`config.mk`:
```
export PLATFORM = asap7
export DESIGN_NAME = sound_effect_sequencer
export DESIGN_NICKNAME = d
export VERILOG_FILES = /design/src/rtl/sound_effect_sequencer.sv
export SDC_FILE = /design/constraint.sdc
export NUM_CORES = 1
export LEC_CHECK = 0
export BUFFER_PORTS_ARGS = -buffer_cell BUFx2_ASAP7_75t_R
export CORE_UTILIZATION = 45
export CORNER = TC
export CTS_CLUSTER_SIZE = 40
export DETAILED_ROUTE_END_ITERATION = 8
export PLACE_DENSITY_LB_ADDON = 0.15
export SLEW_MARGIN = 20
export SYNTH_ARGS = -nofsm -noshare
export SYNTH_HDL_FRONTEND = slang
export SYNTH_SLANG_ARGS = --single-unit
```
`constraint.sdc`:
```
# times in ps, capacitances in fF
create_clock -name Clock -period 440 [get_ports Clock]
set_input_delay 0 -clock Clock [delete_from_list [all_inputs] [get_ports Clock]]
set_output_delay 0 -clock Clock [all_outputs]
set_load 2 [all_outputs]
```
`src/rtl/sound_effect_sequencer.sv`:
```
// Plays short three-note key patterns in response to Pong game events.
// Higher-priority events preempt; equal or lower priority events are dropped while playing.
module sound_effect_sequencer #(
  parameter int TICK_CYCLES = 2500000,
  parameter int NOTE_TICKS  = 2
) (
  input  logic Clock,
  input  logic Reset,
  input  logic HitPaddle,
  input  logic HitWall,
  input  logic Score,
  input  logic Mute,
  output logic keyC,
  output logic keyD,
  output logic keyE,
  output logic Busy
);

  localparam int PW = (TICK_CYCLES > 1) ? $clog2(TICK_CYCLES) : 1;
  localparam int NW = (NOTE_TICKS > 1) ? $clog2(NOTE_TICKS) : 1;
  localparam logic [PW-1:0] PRESC_LAST = PW'(TICK_CYCLES - 1);
  localparam logic [NW-1:0] TICK_LAST  = NW'(NOTE_TICKS - 1);

  typedef enum logic {
    IDLE,
    PLAY
  } state_e;

  // Encoding doubles as priority, so preemption is a plain magnitude compare.
  typedef enum logic [1:0] {
    PAT_NONE   = 2'd0,
    PAT_WALL   = 2'd1,
    PAT_PADDLE = 2'd2,
    PAT_SCORE  = 2'd3
  } pat_e;

  state_e          state_q;
  pat_e            pat_q;
  logic [1:0]      step_q;
  logic [PW-1:0]   presc_q;
  logic [NW-1:0]   tick_q;
  logic [2:0]      keys_q;
  logic            busy_q;

  pat_e            evt_pat_d;
  logic            note_end_d;
  logic            last_note_d;
  logic            start_d;

  // Key vector is {E, D, C}.
  function automatic logic [2:0] noteKeys(input pat_e pat, input logic [1:0] step);
    logic [2:0] k;
    k = 3'b000;
    case (pat)
      PAT_WALL:   k = 3'b100;
      PAT_PADDLE: k = 3'b010;
      PAT_SCORE: begin
        case (step)
          2'd0:    k = 3'b001;
          2'd1:    k = 3'b010;
          default: k = 3'b100;
        endcase
      end
      default:    k = 3'b000;
    endcase
    return k;
  endfunction

  function automatic logic [1:0] lastStep(input pat_e pat);
    return (pat == PAT_SCORE) ? 2'd2 : 2'd0;
  endfunction

  always_comb begin
    evt_pat_d = PAT_NONE;
    if (Score) begin
      evt_pat_d = PAT_SCORE;
    end else if (HitPaddle) begin
      evt_pat_d = PAT_PADDLE;
    end else if (HitWall) begin
      evt_pat_d = PAT_WALL;
    end
    note_end_d  = (presc_q == PRESC_LAST) && (tick_q == TICK_LAST);
    last_note_d = (state_q == PLAY) && note_end_d && (step_q == lastStep(pat_q));
    // The edge that finishes the last note behaves like IDLE for incoming events.
    start_d     = (evt_pat_d != PAT_NONE) &&
                  ((state_q == IDLE) || last_note_d || (evt_pat_d > pat_q));
  end

  always_ff @(posedge Clock or negedge Reset) begin
    if (!Reset) begin
      state_q <= IDLE;
      pat_q   <= PAT_NONE;
      step_q  <= 2'd0;
      presc_q <= '0;
      tick_q  <= '0;
      keys_q  <= 3'b000;
      busy_q  <= 1'b0;
    end else if (start_d) begin
      state_q <= PLAY;
      pat_q   <= evt_pat_d;
      step_q  <= 2'd0;
      presc_q <= '0;
      tick_q  <= '0;
      keys_q  <= noteKeys(evt_pat_d, 2'd0);
      busy_q  <= 1'b1;
    end else if (state_q == PLAY) begin
      if (last_note_d) begin
        state_q <= IDLE;
        pat_q   <= PAT_NONE;
        step_q  <= 2'd0;
        presc_q <= '0;
        tick_q  <= '0;
        keys_q  <= 3'b000;
        busy_q  <= 1'b0;
      end else if (note_end_d) begin
        step_q  <= step_q + 2'd1;
        presc_q <= '0;
        tick_q  <= '0;
        keys_q  <= noteKeys(pat_q, step_q + 2'd1);
      end else if (presc_q == PRESC_LAST) begin
        presc_q <= '0;
        tick_q  <= tick_q + 1'b1;
      end else begin
        presc_q <= presc_q + 1'b1;
      end
    end
  end

  assign keyC = keys_q[0] & ~Mute;
  assign keyD = keys_q[1] & ~Mute;
  assign keyE = keys_q[2] & ~Mute;
  assign Busy = busy_q;

endmodule

```
==> key figures, run 1 <==
Cells and area
  – Layout cell share with drive strength beyond 1: 0.246
  – Most frequent cells in the layout: DFFASRHQNx1, TIEHIx1, BUFx2, OR3x1, AND3x1
  – Final Util: 0.537
  – Fin nets: between 200 and 250
  – N_diodes: 0
  – Area Overhead vs Synth: 15.7%

Critical path
  – CP Data Arrival Time: 432 ps
  – Crit Path Class: reg -> reg
  – CP dominant cell by count: OR5x1
  – Crit-path cells: OR5x1 -> OR5x1 -> OR4x1 -> OAI21x1 -> NAND2x2 -> AO22x2
  – CP peak stage delay: 74 ps
  – CP Max Fanout: 15
  – Slowest CP cell: DFFASRHQNx1
  – Startpoint Class: register
  – Critical path's top delay family: simple AND/OR/NAND/NOR gates
  – CP Capture Type: register
  – WP buf/inv: 0
  – CP required: 486 ps

GRT
  – Largest net degree at the start of global routing: 33
  – Total GRT Usage: 0.0604
  – Total gr overflow: 0
  – Vias in the first global route: 1653
  – First-pass GRT wire length: roughly 740 um

Clock network
  – Clock latency on the worst-skew pair: around 50 ps
  – Max Root-Sink Buffers: 2
  – CTS Sinks: 32
  – Clock root cell: BUFx2
  – TritonCTS Buffers: 5
  – Clock-pin transition on the worst setup and hold timing paths: 30 ps
  – Setup Buffers After CTS: 0
  – H-Tree Depth: 2
  – CTS tree: done

Floorplanning
  – Core area: 58.0 um2
  – Row cnt: 28
  – Die Ht: 9.74 um
  – Chip width: 9.74 um
  – Ports: 10
  – Starting density of the core: 0.465
  – Die Area: 94.8 um2

Placed design
  – Setup WS pre-CTS: roughly 60 ps
  – Port-buffer cells: 9
  – Routability cong.: between 0.5 and 0.6
  – DP HPWL: 326 um

Power
  – Clock power frac: 0.239
  – NetSw: 83.2 uW
  – Sequential cell fraction of total power: 0.401
  – Internal: 130 uW
  – Max VDD drop: around 1.8 mV
  – PD cells: 6860 nW/um2
  – Combinational power share: 0.360
  – Leak: 20.6 nW
  – Post-layout power: around 210 uW
  – Switching part of the total: 0.389

Synthesis
  – YS warnings: 1
  – Cells after Synth: 188
  – Syn_area_per_cell: between 0.1 and 0.15 um2
  – #FFs+latches synth: 32
  – Unique cell type count in the Yosys netlist: 29
  – Mapped cell area: 26.9 um2
  – Post-synthesis sequential area ratio: 0.450

STA
  – WHS: -1.25 ps
  – Worst-Margin Slew: between 100 and 150 ps
  – Fin worst setup slack: between 50 and 60 ps
  – Slew HR: 0.562
  – Max Freq: 2590 MHz
  – Final max-slew violation count: 0
  – Clock skew: ~4.7 ps
  – Post-route minimum period: 386 ps
  – TNS Setup: 0 ps
  – Final period util: 0.878
  – Final setup viols: 0
  – Final hold violations: 5
  – RSZ-0062 raised after global routing: false

Outcome
  – Status: finished, violations left
  – Violated checks: negative hold slack

Detailed routing
  – DR DRC count: 0
  – DR WL/cell: 1.57 um
  – Via Count: 1898
  – Vias per std cell: 6.50
  – DR iter-0 viols: 10
  – Number of nets with antenna violations after routing: 0
  – Final wirelength: 458 um
  – Pre-antenna DRT Iters: 3

Flow run
  – Total of max-cap violations: 0

Worst hold path
  – Hold WC Path Type: in -> async
-- registers in the layout (all words and copies together), names as in the netlist --
name / count
presc_q: 22
keys_q: 3
Busy: 1
tick_q: 1
state_q: 1
pat_q: 2
step_q: 2
-- through the flow --
stage / cells / hold slack [ps] / cell area, um2
floorplan: 219 / -21.2 / 28.3
global placement: 278 / 30.0 / 30.0
detailed placement: 278 / 29.7 / 30.0
CTS: 292 / 1.16 / 31.2
global route: 292 / 2.89 / 31.2
finish: 292 / -1.25 / 31.2
-- final cells by class --
| type | count | area, um2 |
|---|---|---|
| clock buffers | 7 | 0.642 |
| tie cells | 32 | 1.40 |
| fillers | 319 | 26.8 |
| well taps | 56 | 1.63 |
| flip-flops and latches | 32 | 12.1 |
| repair buffers | 17 | 1.25 |
| multi-input cells | 133 | 13.4 |
| inverters | 15 | 0.656 |
-- worst paths after layout --
kind / startpoint / end / slack [ps] / depth (start not counted)
worst min-delay path: Reset / presc_q[11] / -1 / 3
worst max register to register: presc_q[2] / keys_q[0] / 54 / 6
worst max-delay path: presc_q[2] / keys_q[0] / 54 / 6
max in group asynchronous: Reset / Busy / 407 / 3
worst min register to register: Busy / Busy / 57 / 1
min in group Clock: HitPaddle / keys_q[1] / 9 / 4
-- layer usage --
layer,global-route usage,part of all wire,vias to the layer above,routed length [um]
M1,-,-,716,-
M4,0.0143,0.059,19,27
M3,0.125,0.52,88,236
M7,0,0,-,0
M6,0,0,0,0
M5,0.0229,0.028,0,13
M2,0.131,0.39,1075,180
-- worst reg2reg max path: stages (launching register included) --
cell and delay (ps):
DFFASRHQNx1 74, OR5x1 65, OR5x1 61, OR4x1 61, OAI21x1 44, NAND2x2 39
AO22x2 39
-- cells in the mapped netlist --
cell type | count | area, um2
OAI22x1 | 1 | 0.146
NAND2x1 | 12 | 1.05
AND3x1 | 16 | 1.40
XOR2x2 | 5 | 0.802
NAND3x1 | 1 | 0.160
AOI21x1 | 1 | 0.117
AO32x1 | 2 | 0.233
OA211x2 | 1 | 0.117
NAND2x2 | 1 | 0.146
AND4x1 | 4 | 0.408
TIEHIx1 | 1 | 0.0437
AOI22x1 | 1 | 0.146
INVx1 | 15 | 0.656
NOR2x1 | 13 | 1.14
OA22x2 | 1 | 0.146
OAI21x1 | 9 | 1.05
OR3x1 | 18 | 1.57
AOI221x1 | 1 | 0.204
BUFx6f | 2 | 0.292
OR5x1 | 4 | 0.467
BUFx2 | 5 | 0.365
OA21x2 | 3 | 0.306
DFFASRHQNx1 | 32 | 12.1
AO22x2 | 1 | 0.146
OR4x1 | 10 | 1.02
AND2x2 | 9 | 0.787
OR2x2 | 10 | 0.875
AO21x1 | 6 | 0.525
XNOR2x2 | 3 | 0.481
-- power by group through the flow --
stage / Sequential, mW / Clock [mW] / Combinational [mW]
4_1_cts: 0.0857 / 0.0518 / 0.0768
3_5_place_dp: 0.0877 / 0 / 0.0755
5_1_grt: 0.0865 / 0.0538 / 0.0813
3_3_place_gp: 0.0874 / 0 / 0.0755
2_1_floorplan: 0.0862 / 0 / 0.0676
6_report: 0.0856 / 0.0511 / 0.0769
-- cell families after synthesis --
logic type | after synthesis | share of synthesized area
compound gates | 27 | 0.116
xor+xnor | 8 | 0.0476
buf+inv | 22 | 0.0487
flops | 32 | 0.450
other cells | 1 | 0.00162
simple gates | 98 | 0.335
-- repair_timing --
item,4_1_cts,5_1_grt
gates resized for setup,0,0
hold buffers,7,0
endpoints found under the hold margin,35,0
setup endpoints to repair,0,0
No activity file was read; power rests on OpenSTA's default activity.
==> run 2, diff against run 1 <==
--- a/config.mk
+++ b/config.mk
@@ -11,6 +11,8 @@
 export CTS_CLUSTER_SIZE = 40
 export DETAILED_ROUTE_END_ITERATION = 8
 export PLACE_DENSITY_LB_ADDON = 0.15
+export RECOVER_POWER = 100
+export REMOVE_ABC_BUFFERS = 1
 export SLEW_MARGIN = 20
 export SYNTH_ARGS = -nofsm -noshare
 export SYNTH_HDL_FRONTEND = slang
==> key figures, run 2 (synthesis gave the netlist of run 1 again) <==
Outcome
  – Status: finished, violations left
  – Violated checks: negative hold slack

STA
  – Post-route minimum period: 407 ps (+20.4 ps)
  – Max Freq: 2460 MHz (-5.0%)
  – TNS Setup: 0 ps (unchanged)
  – WHS: -3.57 ps (-2.32 ps)
  – Worst-Margin Slew: 143 ps (+2.40 ps)
  – Final hold violations: 4 (-1)
  – Final setup viols: 0 (unchanged)
  – Slew HR: 0.554 (-0.00749)
  – Final period util: 0.924 (+0.0463)
  – Clock skew: 4.88 ps (+0.166 ps)
  – Final max-slew violation count: 0 (unchanged)
  – Fin worst setup slack: 33.4 ps (-20.4 ps)
  – RSZ-0062 raised after global routing: false

Floorplanning
  – Starting density of the core: 0.465 (unchanged)
  – Die Ht: 9.74 um (unchanged)
  – Chip width: 9.74 um (unchanged)
  – Row cnt: 28 (unchanged)
  – Die Area: 94.8 um2 (unchanged)
  – Core area: 58.0 um2 (unchanged)
  – Ports: 10 (unchanged)

Critical path
  – Startpoint Class: register
  – Register-to-Register Setup Slack: 33 ps (-20 ps)
  – CP Data Arrival Time: 453 ps (+21 ps)
  – CP Capture Type: register
  – CP required: 487 ps (about the same)
  – CP Max Fanout: 15 (unchanged)
  – Crit Path Class: reg -> reg

Placed design
  – Routability cong.: 0.511 (-1.6%)
  – Port-buffer cells: 9 (unchanged)
  – Setup WS pre-CTS: 58.6 ps (+0.329 ps)
  – DP HPWL: 331 um (+1.4%)
  – Post-Place Cell Area: 29.9 um2 (-0.29%)

Power
  – Combinational power share: 0.351 (-0.009)
  – PD cells: 6920 nW/um2 (+0.96%)
  – Switching part of the total: 0.392 (+0.00212)
  – NetSw: 84.3 uW (+1.3%)
  – Sequential cell fraction of total power: 0.397 (-0.004)
  – Max VDD drop: 1.50 mV (-17%)
  – Internal: 131 uW (+0.38%)
  – Leak: 20.4 nW (-0.85%)
  – Clock power frac: 0.252 (+0.013)

Cells and area
  – Area Overhead vs Synth: 15.4%
  – Max reg flops: 22 (unchanged)
  – Layout cell share with drive strength beyond 1: 0.242 (-0.00424)
  – Fin nets: 241 (-0.41%)
  – Layout fillers: 317 (-0.63%)
  – Most frequent cells in the layout: DFFASRHQNx1, TIEHIx1, BUFx2, OR3x1, AND3x1
  – N_diodes: 0 (unchanged)
  – Top reg by flops: presc_q
  – Regs by FF count: presc_q x22, keys_q x3
  – Post-route design area: 31.1 um2 (-0.23%)

GRT
  – Total gr overflow: 0 (unchanged)
  – Largest net degree at the start of global routing: 33 (unchanged)
  – First-pass GRT wire length: 779 um (+5.0%)
  – Total GRT Usage: 0.0622 (+0.00183)
  – Vias in the first global route: 1728 (+4.5%)

Clock network
  – CTS Sinks: 32 (unchanged)
  – H-Tree Depth: 2 (unchanged)
  – Setup Buffers After CTS: 0 (unchanged)
  – Clock-pin transition on the worst setup and hold timing paths: 33 ps (+3 ps)
  – Clock root cell: BUFx2
  – TritonCTS Buffers: 5 (unchanged)
  – CTS tree: done
  – Clock latency on the worst-skew pair: 52 ps (about the same)
  – Cts hold-fix bufs: 7 (unchanged)
  – PostCTS Resize Cnt: 0 (unchanged)
  – Max Root-Sink Buffers: 2 (unchanged)

Flow run
  – Total of max-cap violations: 0 (unchanged)

Detailed routing
  – DR DRC count: 0 (unchanged)
  – Pre-antenna DRT Iters: 4 (+1)
  – Number of nets with antenna violations after routing: 0 (unchanged)
  – Vias per std cell: 6.28 (-3.4%)
  – DR WL/cell: 1.58 um (+0.66%)
  – DR iter-0 viols: 16 (+6)
  – Via Count: 1834 (-3.4%)
  – Final wirelength: 461 um (+0.66%)

Worst hold path
  – Hold WC Path Type: in -> async
## run 2: layer usage
| metal | up-vias | GRT usage | wire (um) |
|---|---|---|---|
| M1 | 715 | - | - |
| M2 | 1030 | 0.142 | 190 |
| M3 | 75 | 0.124 | 232 |
| M4 | 14 | 0.0190 | 25 |
| M5 | 0 | 0.0180 | 12 |
| M6 | 0 | 0 | 0 |
| M7 | - | 0 | 0 |
## run 2: through the flow
step | util | power [mW] | cells
2_1_floorplan | - | 0.149 | 212
3_3_place_gp | 0.516 | 0.163 | 277
3_5_place_dp | 0.516 | 0.163 | 277
4_1_cts | 0.537 | 0.217 | 292
5_1_grt | 0.536 | 0.223 | 292
6_report | 0.536 | 0.215 | 292
## run 2: area by class of cell
class                   instances  area [um2]  area share
clock buffers                   7       0.642      0.0206
clock inverters                 1      0.0729     0.00235
inverters                      15       0.656      0.0211
multi-input cells             133        13.4       0.431
flip-flops and latches         32        12.1       0.390
well taps                      56        1.63      0.0525
tie cells                      32        1.40      0.0450
repair buffers                 16        1.17      0.0375
## run 2: worst paths after layout
check / end / cells after the start / start
max in group asynchronous: step_q[0] / 3 / Reset
worst min register to register: Busy / 1 / Busy
worst max-delay path: keys_q[0] / 6 / presc_q[2]
min in group Clock: state_q / 3 / HitWall
worst min-delay path: presc_q[16] / 3 / Reset
worst max register to register: keys_q[0] / 6 / presc_q[2]
## run 2: power groups by stage
stage / clock, mW / combinational (mW) / sequential, mW
floorplan: 0 / 0.0626 / 0.0862
global placement: 0 / 0.0757 / 0.0873
detailed placement: 0 / 0.0755 / 0.0877
CTS: 0.0550 / 0.0768 / 0.0855
global route: 0.0571 / 0.0798 / 0.0864
finish: 0.0542 / 0.0756 / 0.0855
## run 2: critical path: stages, from the launching register on
cell and delay, ps:
DFFASRHQNx1 76, OR5x1 65, OR5x1 60, OR4x1 61, OAI21x1 39, NAND2x1 53, AO22x2 45
==> run 3, diff against run 2 <==
--- a/config.mk
+++ b/config.mk
@@ -11,7 +11,7 @@
 export CTS_CLUSTER_SIZE = 40
 export DETAILED_ROUTE_END_ITERATION = 8
 export PLACE_DENSITY_LB_ADDON = 0.15
-export RECOVER_POWER = 100
+export RECOVER_POWER = 50
 export REMOVE_ABC_BUFFERS = 1
 export SLEW_MARGIN = 20
 export SYNTH_ARGS = -nofsm -noshare
==> key figures, run 3 (synthesis gave the netlist of run 1 again) <==
STA
  – Final setup viols: 0 (unchanged)
  – Clock skew: 4.91 ps (+0.0334 ps)
  – Final period util: 0.882 (-0.0421)
  – RSZ-0062 raised after global routing: false
  – TNS Setup: 0 ps (unchanged)
  – Fin worst setup slack: 51.9 ps (+18.5 ps)
  – Worst-Margin Slew: 143 ps (-0.0453 ps)
  – Slew HR: 0.554 (about the same)
  – Final max-slew violation count: 0 (unchanged)
  – Max Freq: 2580 MHz (+4.8%)
  – WHS: -3.58 ps (-0.0145 ps)
  – Final hold violations: 4 (unchanged)
  – Post-route minimum period: 388 ps (-18.5 ps)

Power
  – Max VDD drop: 1.54 mV (+2.8%)
  – Clock power frac: 0.251 (about the same)
  – Combinational power share: 0.354 (+0.003)
  – Internal: 131 uW (+0.26%)
  – Sequential cell fraction of total power: 0.395 (-0.002)
  – Leak: 20.5 nW (+0.25%)
  – NetSw: 85.0 uW (+0.81%)
  – PD cells: 6940 nW/um2 (+0.29%)
  – Switching part of the total: 0.393 (+0.00129)

Clock network
  – Setup Buffers After CTS: 0 (unchanged)
  – Clock root cell: BUFx2
  – H-Tree Depth: 2 (unchanged)
  – Cts hold-fix bufs: 7 (unchanged)
  – Clock-pin transition on the worst setup and hold timing paths: 33 ps (about the same)
  – TritonCTS Buffers: 5 (unchanged)
  – PostCTS Resize Cnt: 0 (unchanged)
  – CTS Sinks: 32 (unchanged)
  – Max Root-Sink Buffers: 2 (unchanged)
  – CTS tree: done
  – Clock latency on the worst-skew pair: 52 ps (about the same)

Detailed routing
  – Number of nets with antenna violations after routing: 0 (unchanged)
  – DR DRC count: 0 (unchanged)
  – Pre-antenna DRT Iters: 4 (unchanged)
  – Via Count: 1833 (-0.055%)
  – Final wirelength: 461 um (unchanged)
  – DR WL/cell: 1.58 um (unchanged)
  – DR iter-0 viols: 14 (-2)
  – Vias per std cell: 6.28 (about the same)

Critical path
  – Startpoint Class: register
  – Reg2Reg Depth: 6 (unchanged)
  – CP Max Fanout: 15 (unchanged)
  – CP dominant cell by count: OR5x1
  – CP Data Arrival Time: 435 ps (-18 ps)
  – Crit-path cells: OR5x1 -> OR5x1 -> OR4x1 -> OAI21x1 -> NAND2x2 -> AO22x2
  – CP peak stage delay: 76 ps (about the same)
  – WP buf/inv: 0 (unchanged)
  – Slowest CP cell: DFFASRHQNx1
  – CP required: 487 ps (about the same)
  – Worst path depth: 6 (unchanged)
  – Crit path launch: presc_q[2]
  – CP Capture Type: register
  – Crit Path Class: reg -> reg
  – Crit path capture: keys_q[0]
  – Worst R2R Start: presc_q[2]
  – Register-to-Register Setup Slack: 52 ps (+19 ps)
  – R2r endpoint: keys_q[0]
  – Critical path's top delay family: simple AND/OR/NAND/NOR gates

Floorplanning
  – Core area: 58.0 um2 (unchanged)
  – Starting density of the core: 0.465 (unchanged)
  – Chip width: 9.74 um (unchanged)
  – Die Area: 94.8 um2 (unchanged)
  – Row cnt: 28 (unchanged)
  – Die Ht: 9.74 um (unchanged)
  – Ports: 10 (unchanged)

Cells and area
  – Layout fillers: 317 (unchanged)
  – Max reg flops: 22 (unchanged)
  – Most frequent cells in the layout: DFFASRHQNx1, TIEHIx1, BUFx2, OR3x1, AND3x1
  – N_diodes: 0 (unchanged)
  – Layout cell share with drive strength beyond 1: 0.246 (+0.00424)
  – Area Overhead vs Synth: 15.6%
  – Fin nets: 241 (unchanged)
  – Non-filler instance count after layout: 292 (unchanged)
  – Top reg by flops: presc_q
  – Regs by FF count: presc_q x22, keys_q x3

GRT
  – Largest net degree at the start of global routing: 33 (unchanged)
  – First-pass GRT wire length: 779 um (unchanged)
  – Total gr overflow: 0 (unchanged)
  – Vias in the first global route: 1728 (unchanged)
  – Total GRT Usage: 0.0622 (unchanged)

Outcome
  – Violated checks: negative hold slack
  – Status: finished, violations left

Placed design
  – Port-buffer cells: 9 (unchanged)
  – Setup WS pre-CTS: 58.6 ps (unchanged)
  – DP HPWL: 331 um (unchanged)
  – Dpl cells: 277 (unchanged)
  – Routability cong.: 0.511 (unchanged)

Flow run
  – Total of max-cap violations: 0 (unchanged)

Worst hold path
  – Hold WC Path Type: in -> async
==> run 3: cell count changes in the layout (fill, tap and decap cells not counted) <==
cell,change
NAND2x1,-1
NAND2x2,+1
==> run 3: area by class of cell <==
| class | count | area, um2 | area share |
|---|---|---|---|
| Tap cell | 56 | 1.63 | 0.0524 |
| Clock buffer | 7 | 0.642 | 0.0206 |
| Clock inverter | 1 | 0.0729 | 0.00234 |
| Multi-Input combinational cell | 133 | 13.4 | 0.432 |
| Timing Repair Buffer | 16 | 1.17 | 0.0375 |
| Tie cell | 32 | 1.40 | 0.0449 |
| Inverter | 15 | 0.656 | 0.0211 |
| Sequential cell | 32 | 12.1 | 0.390 |
==> run 3: how the worst min path moves through the flow <==
stage                             end  cells after the start  start
after floorplan                  Busy                      0  Reset
after CTS                 presc_q[16]                      3  Reset
after global routing      presc_q[16]                      3  Reset
after global placement    presc_q[16]                      1  Reset
final                     presc_q[16]                      3  Reset
after detailed placement  presc_q[16]                      1  Reset
==> run 3: power by group through the flow <==
stage | Sequential [mW] | Clock (mW) | Combinational [mW]
2_1_floorplan | 0.0862 | 0 | 0.0626
5_1_grt | 0.0864 | 0.0571 | 0.0808
6_report | 0.0855 | 0.0542 | 0.0766
3_5_place_dp | 0.0877 | 0 | 0.0755
3_3_place_gp | 0.0873 | 0 | 0.0757
4_1_cts | 0.0855 | 0.0550 | 0.0768
==> run 3: stage by stage <==
stage	cell area (um2)	power [mW]	hold WS [ps]	util
4_1_cts	31.1	0.217	0.952	0.537
2_1_floorplan	27.6	0.149	-21.2	-
3_3_place_gp	29.9	0.163	29.4	0.516
5_1_grt	31.1	0.224	2.51	0.537
6_report	31.1	0.216	-3.58	0.537
3_5_place_dp	29.9	0.163	30.2	0.516
==> run 3: worst min-delay path, cell delays in order <==
cell and delay, ps:
BUFx2 13, BUFx2 15, BUFx2 61
==> run 3: routing by layer <==
layer / GRT usage / wire, um / vias to the layer above
M7: 0 / 0 / -
M5: 0.0180 / 12 / 0
M1: - / - / 715
M3: 0.124 / 232 / 73
M6: 0 / 0 / 0
M2: 0.142 / 191 / 1031
M4: 0.0190 / 24 / 14
